**src/rtl/fir_sequencer_if.sv**
```systemverilog
// fir_sequencer_if: handshake bundle between the FIR control sequencer and its
// environment (input FIFO, delay line, datapath, accumulator, output FIFO).
//   master : the sequencer; drives strobes, phase select and status
//   slave  : the environment; drives run/flush requests and FIFO flags
// Optional macro FIR_STALL_CNT_EN adds the stall_cnt status bus (STALL_W bits).
interface fir_sequencer_if
`ifdef FIR_STALL_CNT_EN
    #(parameter int unsigned STALL_W = 16)
`endif
    ;
    logic       enable;
    logic       flush;
    logic       in_empty;
    logic       PullOut;
    logic       shift_en;
    logic [1:0] count;
    logic       valid;
    logic       acc_en;
    logic       out_full;
    logic       out_push;
    logic       busy;
    logic       primed;
`ifdef FIR_STALL_CNT_EN
    logic [STALL_W-1:0] stall_cnt;
`endif

    modport master (
        input  enable, flush, in_empty, out_full,
        output PullOut, shift_en, count, valid, acc_en, out_push, busy, primed
`ifdef FIR_STALL_CNT_EN
        , output stall_cnt
`endif
    );

    modport slave (
        output enable, flush, in_empty, out_full,
        input  PullOut, shift_en, count, valid, acc_en, out_push, busy, primed
`ifdef FIR_STALL_CNT_EN
        , input stall_cnt
`endif
    );
endinterface

```
**src/rtl/fir_sequencer.sv**
```systemverilog
// fir_sequencer: control FSM for the symmetric 29-tap complex FIR datapath.
// Pulls samples from the input FIFO into the delay line; once TAPS samples are
// in the line, every pull runs NUM_PHASES datapath phases, one accumulate
// cycle and one output-FIFO push.
// Ports:
//   Clk    : clock, all logic on posedge
//   Reset  : synchronous, active-low
//   bus    : fir_sequencer_if.master (enable, flush, in_empty, out_full in;
//            PullOut, shift_en, count, valid, acc_en, out_push, busy, primed out)
// Optional macro FIR_STALL_CNT_EN: adds stall_cnt, a saturating count of cycles
// spent in PUSH with the output FIFO full, cleared only by Reset.
module fir_sequencer #(
    parameter int unsigned TAPS       = 29,
    parameter int unsigned NUM_PHASES = 3
`ifdef FIR_STALL_CNT_EN
    ,
    parameter int unsigned STALL_W    = 16
`endif
) (
    input logic                  Clk,
    input logic                  Reset,
    fir_sequencer_if.master      bus
);
    localparam int unsigned FILL_W = $clog2(TAPS + 1);

    localparam logic [2:0] StIdle = 3'd0;
    localparam logic [2:0] StPull = 3'd1;
    localparam logic [2:0] StCalc = 3'd2;
    localparam logic [2:0] StSum  = 3'd3;
    localparam logic [2:0] StPush = 3'd4;

    logic [2:0]        state_q, state_d;
    logic [FILL_W-1:0] fill_q, fill_d;
    logic [1:0]        count_q, count_d;

    always_comb begin
        state_d = state_q;
        fill_d  = fill_q;
        // count rests at 0 everywhere except while stepping through CALC
        count_d = 2'd0;
        case (state_q)
            StIdle: begin
                if (bus.enable && !bus.in_empty) state_d = StPull;
            end
            StPull: begin
                if (fill_q != FILL_W'(TAPS)) fill_d = fill_q + 1'b1;
                state_d = (fill_d == FILL_W'(TAPS)) ? StCalc : StIdle;
            end
            StCalc: begin
                if (count_q == 2'(NUM_PHASES - 1)) state_d = StSum;
                else                               count_d = count_q + 2'd1;
            end
            StSum: state_d = StPush;
            StPush: begin
                if (!bus.out_full) begin
                    state_d = (bus.enable && !bus.in_empty) ? StPull : StIdle;
                end
            end
            default: state_d = StIdle;
        endcase
        // flush discards the line contents and any in-flight output
        if (bus.flush) begin
            state_d = StIdle;
            fill_d  = '0;
            count_d = 2'd0;
        end
    end

    always_ff @(posedge Clk) begin
        if (!Reset) begin
            state_q <= StIdle;
            fill_q  <= '0;
            count_q <= 2'd0;
        end else begin
            state_q <= state_d;
            fill_q  <= fill_d;
            count_q <= count_d;
        end
    end

    // Outputs decode the registered state, so the reset cycle shows no strobe
    assign bus.PullOut  = (state_q == StPull);
    assign bus.shift_en = (state_q == StPull);
    assign bus.valid    = (state_q == StCalc);
    assign bus.count    = count_q;
    assign bus.acc_en   = (state_q == StSum);
    assign bus.out_push = (state_q == StPush) && !bus.out_full;
    assign bus.busy     = (state_q != StIdle);
    assign bus.primed   = (fill_q == FILL_W'(TAPS));

`ifdef FIR_STALL_CNT_EN
    logic [STALL_W-1:0] stall_q;

    always_ff @(posedge Clk) begin
        if (!Reset) begin
            stall_q <= '0;
        end else if ((state_q == StPush) && bus.out_full && (stall_q != '1)) begin
            stall_q <= stall_q + 1'b1;
        end
    end

    assign bus.stall_cnt = stall_q;
`endif
endmodule
```
**src/flat_wrapper.sv**
```systemverilog
// flat-port wrapper written by rule: the top's interface ports become plain ports
module fir_sequencer_flat 
#(
    parameter int unsigned TAPS       = 29,
    parameter int unsigned NUM_PHASES = 3

)
  (Clk, Reset, bus_enable, bus_flush, bus_in_empty, bus_out_full, bus_PullOut, bus_shift_en, bus_count, bus_valid, bus_acc_en, bus_out_push, bus_busy, bus_primed);
  fir_sequencer_if bus_i ();
  input logic Clk;
  input logic Reset;
  input wire logic [$bits(bus_i.enable)-1:0] bus_enable;
  input wire logic [$bits(bus_i.flush)-1:0] bus_flush;
  input wire logic [$bits(bus_i.in_empty)-1:0] bus_in_empty;
  input wire logic [$bits(bus_i.out_full)-1:0] bus_out_full;
  output wire logic [$bits(bus_i.PullOut)-1:0] bus_PullOut;
  output wire logic [$bits(bus_i.shift_en)-1:0] bus_shift_en;
  output wire logic [$bits(bus_i.count)-1:0] bus_count;
  output wire logic [$bits(bus_i.valid)-1:0] bus_valid;
  output wire logic [$bits(bus_i.acc_en)-1:0] bus_acc_en;
  output wire logic [$bits(bus_i.out_push)-1:0] bus_out_push;
  output wire logic [$bits(bus_i.busy)-1:0] bus_busy;
  output wire logic [$bits(bus_i.primed)-1:0] bus_primed;
  assign bus_i.enable = bus_enable;
  assign bus_i.flush = bus_flush;
  assign bus_i.in_empty = bus_in_empty;
  assign bus_i.out_full = bus_out_full;
  assign bus_PullOut = bus_i.PullOut;
  assign bus_shift_en = bus_i.shift_en;
  assign bus_count = bus_i.count;
  assign bus_valid = bus_i.valid;
  assign bus_acc_en = bus_i.acc_en;
  assign bus_out_push = bus_i.out_push;
  assign bus_busy = bus_i.busy;
  assign bus_primed = bus_i.primed;
  fir_sequencer #(.TAPS(TAPS), .NUM_PHASES(NUM_PHASES)) u_core (.Clk(Clk), .Reset(Reset), .bus(bus_i));
endmodule
```
**config.mk**
```make
export PLATFORM = ihp-sg13g2
export DESIGN_NAME = fir_sequencer_flat
export DESIGN_NICKNAME = d
export VERILOG_FILES = /design/src/rtl/fir_sequencer_if.sv /design/src/rtl/fir_sequencer.sv /design/src/flat_wrapper.sv
export SDC_FILE = /design/constraint.sdc
export NUM_CORES = 1
export LEC_CHECK = 0
export BUFFER_PORTS_ARGS = -buffer_cell sg13g2_buf_4
export CAP_MARGIN = 20
export CORE_AREA = 25 25 88 91
export CTS_CLUSTER_SIZE = 8
export DETAILED_ROUTE_END_ITERATION = 7
export DIE_AREA = 0 0 113 116
export GPL_TIMING_DRIVEN = 0
export SLEW_MARGIN = 5
export SYNTH_ARGS = -nofsm -noshare
export SYNTH_HDL_FRONTEND = slang
export SYNTH_SLANG_ARGS = --single-unit
```
**constraint.sdc**
```tcl
create_clock -name Clk -period 1.8 [get_ports Clk]
set_input_delay 0.27 -clock Clk [delete_from_list [all_inputs] [get_ports Clk]]
set_output_delay 0.27 -clock Clk [all_outputs]
set_load 0.01 [all_outputs]
```
==> metrics.md, run 1 <==
| Metric | Value |
|---|---|
| Sequential Power Share | 0.740 |
| DRT iter0 DRCs | 24 |
| Largest net degree at the start of global routing | 9 |
| Area Overhead vs Synth | 29.6% |
| Distinct cells, synth | 23 |
| R2R setup slack | 0.86 ns |
| Reg2Reg Launch Point | u_core.state_q[1]$_SDFFE_PP0P_ |
| RD Place Congestion | 0.507 |
| Ports | 15 |
| Worst reg2reg endpoint | u_core.fill_q[1]$_SDFFE_PP0P_ |
| Ys Warns | 1 |
| Setup TNS | 0 ns |
| CTS H-tree lvls | 1 |
| Height of the die | 116 µm |
| Peak Freq | 837 MHz |
| Crit path required time | 1.53 ns |
| Clock Skew | 0.00315 ns |
| Finish-stage setup viols | 0 |
| Detailed Route WL | 1960 µm |
| Final Core Density | 0.338 |
| Die footprint | 13100 µm² |
| Vias/cell | 5.17 |
| Mean Syn Cell Area | 15.4 µm² |
| Drc violations | 0 |
| Total number of vias | 496 |
| Worst-Skew Late Latency | 0.16 ns |
| Leading cell types in the layout, fill and taps excluded | buf_4, dfrbpq_1, tiehi, nor2_1 |
| Detailed-placement wirelength estimate | 1640 µm |
| FF/Latch Area | 490 µm² |
| Switching component of the power | 60.5 µW |
| Final Hold Vio Count | 0 |
| Max-fanout violation count | 0 |
| Nets | 104 |
| Placed cell count | 93 |
| Core ar. | 4010 µm² |
| Area of the multi-input gates | 490 µm² |
| Post-DRT Antenna Nets | 0 |
| Clk slew on worst S/H paths | 0.06 ns |
| Cell Int Power | 347 µW |
| Fillers | 277 |
| Vias in the first global route | 508 |
| N_diodes | 0 |
| First-pass iteration count of the detailed router | 4 |
| Clock Power Share | 0.198 |
| Die W | 113 µm |
| Max-cap violations | 0 |
| Measured slew at the worst slew-check pin | 0.187 ns |
| Top FF cell, synth | dfrbpq_1 |
| Commonest non-fill, non-tap cell in the layout | buf_4 |
| CTS sink count | 10 |
| Pwr dens | 300 nW/µm² |
| HP Start | Reset |
| Sw frac | 0.148 |
| Gr ovfl total | 0 |
| Period minus WS final | 1.20 ns |
| Finished Layout Cells | 96 |
| Num CTS Buffers | 3 |
| Worst setup SP type | register |
| Sequential area share after synthesis | 0.468 |
| Share of cells above drive strength 1 | 0.250 |
| RSZ-0062 raised after global routing | no |
| Endpoint class of the critical path | output pin |
| Hold-fix buffers, CTS | 0 |
| Count of final max-slew check failures | 0 |
| Status | finished clean |
| Initial antenna violation count | 0 |
| CP arrival | 0.93 ns |
| CTS Buffer Depth | 2 |
| Total power | 408 µW |
| GRT Total Usage | 0.0236 |
| Starting Density | 0.261 |
| Quantity of I/O buffers inserted on ports | 14 |
| CTS root buf | buf_2 |
| Row Count | 17 |
| Cells after synthesis | 68 |
| Cell Area, Synth | 1050 µm² |
| Leak | 0.169 µW |
| R2R cell count | 5 |
| Tcrit/Tclk final | 0.664 |
| WL/cell | 20.4 µm |
| Crit path max fanout | 8 |
| First-pass GRT wire length | 3250 µm |
| Postcts setup bufs | 0 |
| Worst hold stages | 3 |
| HP Class | input port to register |
| Number of gates resized after cts | 0 |
| CTS tree | built |
| Worst hold endpoint | u_core.fill_q[4]$_SDFFE_PP0P_ |
| CP Class | register to output pin |
| Yosys reg bits | 10 |
| Slew HR | 0.925 |
| Tap cells | 0 |
| Peak VDD IR | 1380 µV |
| Combinational power share | 0.062 |
Yosys cell counts, drive strengths merged (2+ instances only):
library cell	number	area share
xnor2	3	0.042
nand2	7	0.049
nor2	10	0.073
nor4	4	0.062
dfrbpq	10	0.47
nand2b	6	0.062
inv	7	0.036
nor3	8	0.076
or2	2	0.017
buf	2	0.021
nor2b	2	0.017
routing by layer:
metal,wire length [µm],vias up,track usage
Metal5,0,-,0
Metal4,25,0,0
Metal3,896,10,0.0412
Metal2,1040,212,0.0545
Metal1,-,274,-
cells by family (layout without fill, tap and decap cells):
logic type,count (synthesis),in the layout,synth area share
and+or+nand+nor,40,40,0.366
AOI/OAI and AO/OA,4,4,0.0433
DFF,10,10,0.468
buffers and inverters,9,28,0.0572
xor gates and xnor gates,3,3,0.0416
other,1,10,0.00693
muxes,1,1,0.0173
critical path, cell delays in order, from the launching register on:
cell      delay [ns]
dfrbpq_1        0.21
buf_4           0.09
buf_1           0.16
nor3_1          0.17
inv_1           0.06
buf_4           0.08
flip-flops by register name (all words and copies together), names as in the netlist:
name              count
u_core.fill_q         5
u_core.state_q        3
u_core.bus.count      2
worst max-delay path by stage:
stage                                   start           end  slack, ns  depth (start not counted)
2_1_floorplan  u_core.state_q[2]$_SDFFE_PP0P_  bus_shift_en       0.95                          3
3_3_place_gp   u_core.state_q[2]$_SDFFE_PP0P_  bus_shift_en       0.83                          4
3_5_place_dp   u_core.state_q[1]$_SDFFE_PP0P_  bus_shift_en       0.79                          5
4_1_cts        u_core.state_q[1]$_SDFFE_PP0P_  bus_shift_en       0.59                          5
5_1_grt        u_core.state_q[1]$_SDFFE_PP0P_  bus_shift_en       0.52                          5
6_report       u_core.state_q[1]$_SDFFE_PP0P_      bus_busy       0.60                          5
power by group through the flow:
stage	sequential, µW	combinational [µW]	clock (µW)
6_report	302	25.3	80.6
5_1_grt	301	28.1	94.9
4_1_cts	302	25.2	83.9
3_5_place_dp	307	25.1	0
3_3_place_gp	307	24.3	0
2_1_floorplan	307	13.1	0
cell type report:
cell class | instances | share of cell area
Tie cell | 10 | 0.0535
Clock buffer | 3 | 0.0201
Multi-Input combinational cell | 48 | 0.361
Timing Repair Buffer | 16 | 0.160
Buffer | 2 | 0.0160
Inverter | 7 | 0.0281
Sequential cell | 10 | 0.361
metrics by stage:
step / setup WS, ns / area [µm²] / hold slack [ns]
global placement: 0.830 / 1320 / 0.274
CTS: 0.588 / 1360 / 0.254
finish: 0.605 / 1360 / 0.258
floorplan: 0.952 / 1110 / 0.286
global route: 0.516 / 1360 / 0.247
detailed placement: 0.787 / 1330 / 0.280
Note: power is estimated with default switching activity, not from simulation.
==> run 2: changes to the inputs <==
ABC_AREA = 1   (was not set)
clock period = 1.2 ns   (was 1.8 ns; I/O delays follow)
==> metrics.md, run 2 <==
| Metric | Value |
|---|---|
| Crit path required time | 1.02 ns |
| Vias in the first global route | 536 |
| Core ar. | 4010 µm² |
| Metal4 usage in global routing | 0 |
| Combinational family with the most area after synthesis | simple AND/OR/NAND/NOR gates |
| Drc violations | 0 |
| Max incr delay on CP | 0.24 ns |
| Multiplexer share of the synthesized area | 0 |
| Distinct cells, synth | 20 |
| RD Place Congestion | 0.512 |
| Post-synthesis compound-gate area fraction | 0.0460 |
| Yosys reg bits | 10 |
| Quantity of I/O buffers inserted on ports | 14 |
| Setup TNS | 0 ns |
| Switching component of the power | 83.2 µW |
| Area Overhead vs Synth | 29.6% |
| Initial antenna violation count | 0 |
| R2R setup slack | 0.26 ns |
| Top FF cell, synth | dfrbpq_1 |
| First-pass iteration count of the detailed router | 4 |
| Reg2Reg Launch Point | u_core.state_q[0]$_SDFFE_PP0P_ |
| CP arrival | 0.85 ns |
| CTS H-tree lvls | 1 |
| Synth area leader | dfrbpq_1 |
| GRT Total Usage | 0.0211 |
| Share of cells above drive strength 1 | 0.225 |
| Fillers | 282 |
| Period minus WS final | 1.03 ns |
| Setup ws final | 0.169 ns |
| Die footprint | 13100 µm² |
| Mean Syn Cell Area | 13.7 µm² |
| Cell Int Power | 518 µW |
| N_diodes | 0 |
| Total power | 601 µW |
| Critical-path cell list | nand2_2, nor2_2, buf_1, buf_4 |
| CTS tree | built |
| Largest net degree at the start of global routing | 9 |
| HP Class | input port to register |
| RSZ-0062 raised after global routing | no |
| Worst-Skew Late Latency | 0.16 ns |
| Clock Skew | 0.00584 ns |
| Ys Warns | 1 |
| Synth area leaders | dfrbpq_1, nand2_1, inv_1 |
| Hold-fix buffers, CTS | 0 |
| CTS Buffer Depth | 2 |
| Buf/Inv on CP | 2 |
| CP Class | register to output pin |
| CTS sink count | 10 |
| Tap cells | 0 |
| Sw frac | 0.138 |
| Crit-path leading delay family | buffers and inverters |
| Tcrit/Tclk final | 0.859 |
| Peak VDD IR | 3920 µV |
| Finish-stage setup viols | 0 |
| Slew HR | 0.937 |
| WL/cell | 17.8 µm |
| Placed Area | 1300 µm² |
| Sequential Power Share | 0.751 |
| Max-fanout violation count | 0 |
| Clock Power Share | 0.192 |
| Detailed Route WL | 1820 µm |
| Simple logic cell fraction of the synthesized area | 0.398 |
| Leak | 0.170 µW |
| Metal2 Track Usage GR | 0.0468 |
| Status | finished clean |
| Height of the die | 116 µm |
| Die W | 113 µm |
| Grt peak-use layer | Metal2 |
| HP Start | bus_out_full |
| Row Count | 17 |
| DRT iter0 DRCs | 35 |
| Starting Density | 0.256 |
| Leading cell types in the layout, fill and taps excluded | nand2_1, buf_4, inv_1, dfrbpq_1, tiehi |
| Top post-synthesis cells by count | nand2_1, dfrbpq_1, inv_1 |
| Combinational power share | 0.057 |
| Endpoint class of the critical path | output pin |
| Detailed-placement wirelength estimate | 1530 µm |
| Total number of vias | 512 |
| Most frequent cell after synthesis | nand2_1 |
| Worst reg2reg endpoint | u_core.fill_q[4]$_SDFFE_PP0P_ |
| Worst setup SP type | register |
| Crit path max fanout | 8 |
| Pwr dens | 453 nW/µm² |
| Largest register FFs | 5 |
| Max-cap violations | 0 |
| XOR/XNOR Fraction of Synth Area | 0 |
| Cell Area, Synth | 1030 µm² |
| Worst hold stages | 3 |
| Nets | 110 |
| Num CTS Buffers | 3 |
| Ports | 15 |
| Gr ovfl total | 0 |
| Measured slew at the worst slew-check pin | 0.158 ns |
| Worst slack, placed | 0.262 ns |
| Final Hold Vio Count | 0 |
| CTS root buf | buf_2 |
| Count of final max-slew check failures | 0 |
| Vias/cell | 5.02 |
| Number of gates resized after cts | 0 |
| Final Core Density | 0.331 |
| Clk slew on worst S/H paths | 0.05 ns |
| Final instance area | 1330 µm² |
| R2R cell count | 6 |
| First-pass GRT wire length | 2950 µm |
| Cells after synthesis | 75 |
| Largest Register | u_core.fill_q |
| Worst hold endpoint | u_core.state_q[2]$_SDFFE_PP0P_ |
| Sequential area share after synthesis | 0.478 |
| Peak Freq | 970 MHz |
| Global Route Metal3 Usage | 0.0381 |
| CP max stage cell | dfrbpq_1 |
| Post-DRT Antenna Nets | 0 |
| Top-area cell type share of the netlist area | 0.478 |
| Postcts setup bufs | 0 |
## run 2: cell types whose count changed in the layout (fill, tap and decap cells not counted), moves of 3 or more
| cell | delta |
|---|---|
| nand3_1 | +5 |
| nor2b_1 | +3 |
| nand2_1 | +7 |
| xnor2_1 | -3 |
| inv_1 | +3 |
## run 2: worst register-to-register path, stage delays in order (launching register included)
cell,delay (ns)
dfrbpq_1,0.24
nand2_2,0.10
nor2_2,0.06
buf_1,0.16
nand3_1,0.12
nor2b_1,0.11
nor2_2,0.05
## run 2: per-stage QoR
step	hold WS, ns	std cells
2_1_floorplan	0.274	84
3_3_place_gp	0.263	98
3_5_place_dp	0.264	99
4_1_cts	0.222	102
5_1_grt	0.216	102
6_report	0.227	102
## run 2: worst max-delay path by stage
stage                              startpoint                       endpoint  slack, ns  cells past startpoint
2_1_floorplan  u_core.state_q[0]$_SDFFE_PP0P_  u_core.fill_q[4]$_SDFFE_PP0P_       0.40                      5
3_3_place_gp   u_core.state_q[0]$_SDFFE_PP0P_  u_core.fill_q[4]$_SDFFE_PP0P_       0.34                      5
3_5_place_dp   u_core.state_q[0]$_SDFFE_PP0P_  u_core.fill_q[4]$_SDFFE_PP0P_       0.26                      6
4_1_cts        u_core.state_q[0]$_SDFFE_PP0P_                    bus_PullOut       0.14                      4
5_1_grt        u_core.state_q[0]$_SDFFE_PP0P_                    bus_PullOut       0.07                      4
6_report       u_core.state_q[0]$_SDFFE_PP0P_                    bus_PullOut       0.17                      4
## run 2: per-layer routing
metal / vias to the layer above / wire, µm
Metal1: 289 / -
Metal5: - / 0
Metal4: 0 / 2
Metal3: 3 / 988
Metal2: 220 / 823
## run 2: logic make-up after synthesis
| logic type | after synthesis |
|---|---|
| other | 1 |
| flip-flops | 10 |
| AO/OA/AOI/OAI | 5 |
| AND/OR/NAND/NOR | 47 |
| buffers and inverters | 12 |
## run 2: final cells by class
type,instances,area [µm²],share of cell area
Inverter,11,65.3,0.0492
Timing Repair Buffer,15,210,0.158
Tie cell,10,72.6,0.0546
Sequential cell,10,490,0.369
Clock buffer,3,27.2,0.0205
Buffer,1,7.26,0.00546
Multi-Input combinational cell,52,455,0.343
## run 2: power groups by stage
stage	logic, µW	clock network, µW	registers, µW
final	34.3	116	451
after detailed placement	34.4	0	459
after global routing	38.5	137	450
after floorplan	18.1	0	459
after CTS	34.6	123	451
after global placement	33.5	0	459
==> run 3: changes to the inputs <==
ABC_AREA = 0   (was 1)
CELL_PAD_IN_SITES_DETAIL_PLACEMENT = 0   (was not set)
CELL_PAD_IN_SITES_GLOBAL_PLACEMENT = 1   (was not set)
PLACE_DENSITY_LB_ADDON = 0.1   (was not set)
==> metrics.md, run 3 (synthesis results as in run 1) <==
| Metric | Value |
|---|---|
| Clk slew on worst S/H paths | 0.06 ns |
| Starting Density | 0.261 |
| First-pass GRT wire length | 2980 µm |
| Crit path required time | 1.02 ns |
| Reg2Reg Launch Point | u_core.state_q[1]$_SDFFE_PP0P_ |
| Core ar. | 4010 µm² |
| Tap cells | 0 |
| Max-fanout violation count | 0 |
| Measured slew at the worst slew-check pin | 0.176 ns |
| Gr ovfl total | 0 |
| Slew HR | 0.930 |
| CTS root buf | buf_2 |
| Drc violations | 0 |
| FF/Latch Area | 490 µm² |
| Metal4 WL | 18 µm |
| Hold WS | 0.170 ns |
| Num CTS Buffers | 3 |
| Quantity of I/O buffers inserted on ports | 14 |
| Share of cells above drive strength 1 | 0.250 |
| Die footprint | 13100 µm² |
| Endpoint class of the critical path | output pin |
| Ports | 15 |
| Metal3 wire len | 893 µm |
| Area Overhead vs Synth | 29.6% |
| Vias/cell | 5.05 |
| Worst slack, placed | 0.287 ns |
| Largest net degree at the start of global routing | 9 |
| Switching component of the power | 92.1 µW |
| Period minus WS final | 1.10 ns |
| Worst-Skew Late Latency | 0.16 ns |
| CP arrival | 0.92 ns |
| CTS sink count | 10 |
| First-pass iteration count of the detailed router | 3 |
| Detailed Route WL | 1920 µm |
| Sw frac | 0.150 |
| Max incr delay on CP | 0.20 ns |
| Leak | 0.171 µW |
| Peak Freq | 913 MHz |
| Postcts setup bufs | 0 |
| Crit path max fanout | 8 |
| Peak VDD IR | 2840 µV |
| Clock Skew | 0.00216 ns |
| Number of gates resized after cts | 0 |
| Sequential Power Share | 0.739 |
| Setup ws final | 0.105 ns |
| Row Count | 17 |
| RD Place Congestion | 0.482 |
| RSZ-0062 raised after global routing | no |
| Height of the die | 116 µm |
| Post-DRT Antenna Nets | 0 |
| CP Class | register to output pin |
| Die W | 113 µm |
| Largest register FFs | 5 |
| Detailed-placement wirelength estimate | 1580 µm |
| HP Start | Reset |
| Metal2 WL | 1010 µm |
| Fillers | 269 |
| GRT Total Usage | 0.0215 |
| Largest Register | u_core.fill_q |
| Worst hold endpoint | u_core.fill_q[4]$_SDFFE_PP0P_ |
| Finish-stage setup viols | 0 |
| Area of the multi-input gates | 490 µm² |
| Worst hold stages | 3 |
| Setup TNS | 0 ns |
| Count of final max-slew check failures | 0 |
| Worst setup SP type | register |
| Clock Power Share | 0.199 |
| R2R setup slack | 0.28 ns |
| Vias in the first global route | 490 |
| N_diodes | 0 |
| Leading cell types in the layout, fill and taps excluded | buf_4, dfrbpq_1, tiehi, nor2_1 |
| Status | finished clean |
| DRT iter0 DRCs | 7 |
| Commonest non-fill, non-tap cell in the layout | buf_4 |
| Worst reg2reg endpoint | u_core.fill_q[1]$_SDFFE_PP0P_ |
| Final Hold Vio Count | 0 |
| Pwr dens | 452 nW/µm² |
| CTS Buffer Depth | 2 |
| WL/cell | 20.0 µm |
| Cell Int Power | 521 µW |
| Most used cell, CP | buf_4 |
| Initial antenna violation count | 0 |
| HP Class | input port to register |
| Total number of vias | 485 |
| Hold-fix buffers, CTS | 0 |
| Max-cap violations | 0 |
| Critical-path cell list | buf_4, buf_1, nor3_1, inv_1, buf_4 |
| Final Core Density | 0.338 |
| Tcrit/Tclk final | 0.913 |
| CTS H-tree lvls | 1 |
| Combinational power share | 0.062 |
| CTS tree | built |
| CP max stage cell | dfrbpq_1 |
| R2R cell count | 5 |
| Nets | 104 |
## run 3: cell count changes in the layout (fill, tap and decap cells not counted), moves of 3 or more
cell / change
inv_1: -3
nand2_1: -7
nand3_1: -5
nor2b_1: -3
xnor2_1: +3
## run 3: power groups by stage
stage | clock (µW) | sequential, µW | combinational (µW)
2_1_floorplan | 0 | 460 | 19.7
3_3_place_gp | 0 | 461 | 37.2
3_5_place_dp | 0 | 461 | 38.0
4_1_cts | 130 | 452 | 38.2
5_1_grt | 139 | 452 | 41.8
6_report | 122 | 453 | 38.1
## run 3: worst max path at each step
stage | cells after the start | slack [ns] | endpoint | startpoint
2_1_floorplan | 4 | 0.41 | u_core.fill_q[1]$_SDFFE_PP0P_ | u_core.state_q[2]$_SDFFE_PP0P_
3_3_place_gp | 4 | 0.31 | bus_shift_en | u_core.state_q[2]$_SDFFE_PP0P_
3_5_place_dp | 5 | 0.29 | bus_shift_en | u_core.state_q[1]$_SDFFE_PP0P_
4_1_cts | 5 | 0.09 | bus_shift_en | u_core.state_q[1]$_SDFFE_PP0P_
5_1_grt | 5 | 0.01 | bus_acc_en | u_core.state_q[1]$_SDFFE_PP0P_
6_report | 5 | 0.10 | bus_busy | u_core.state_q[1]$_SDFFE_PP0P_
## run 3: metal layers
layer   GRT usage  part of all wire  vias up
Metal1          -                 -      276
Metal2     0.0527              0.53      205
Metal3     0.0350              0.46        4
Metal4          0            0.0094        0
Metal5          0                 0        -
## run 3: stage by stage
step,total power (µW),instance area (µm²),std cells
floorplan,480,1110,77
global placement,498,1320,91
detailed placement,499,1330,93
CTS,620,1360,96
global route,633,1360,96
finish,613,1360,96
## run 3: area by class of cell
| cell class | instances | area share |
|---|---|---|
| clock buffers | 3 | 0.0201 |
| plain buffers | 2 | 0.0160 |
| flip-flops and latches | 10 | 0.361 |
| tie cells | 10 | 0.0535 |
| repair buffers | 16 | 0.160 |
| multi-input cells | 48 | 0.361 |
| inverters | 7 | 0.0281 |
## run 3: worst max-delay path: cells and delay by family, from the launching register on
kind	cells	cell delay [ns]
buffers and inverters	4	0.38
flip-flops	1	0.20
AND/OR/NAND/NOR	1	0.17
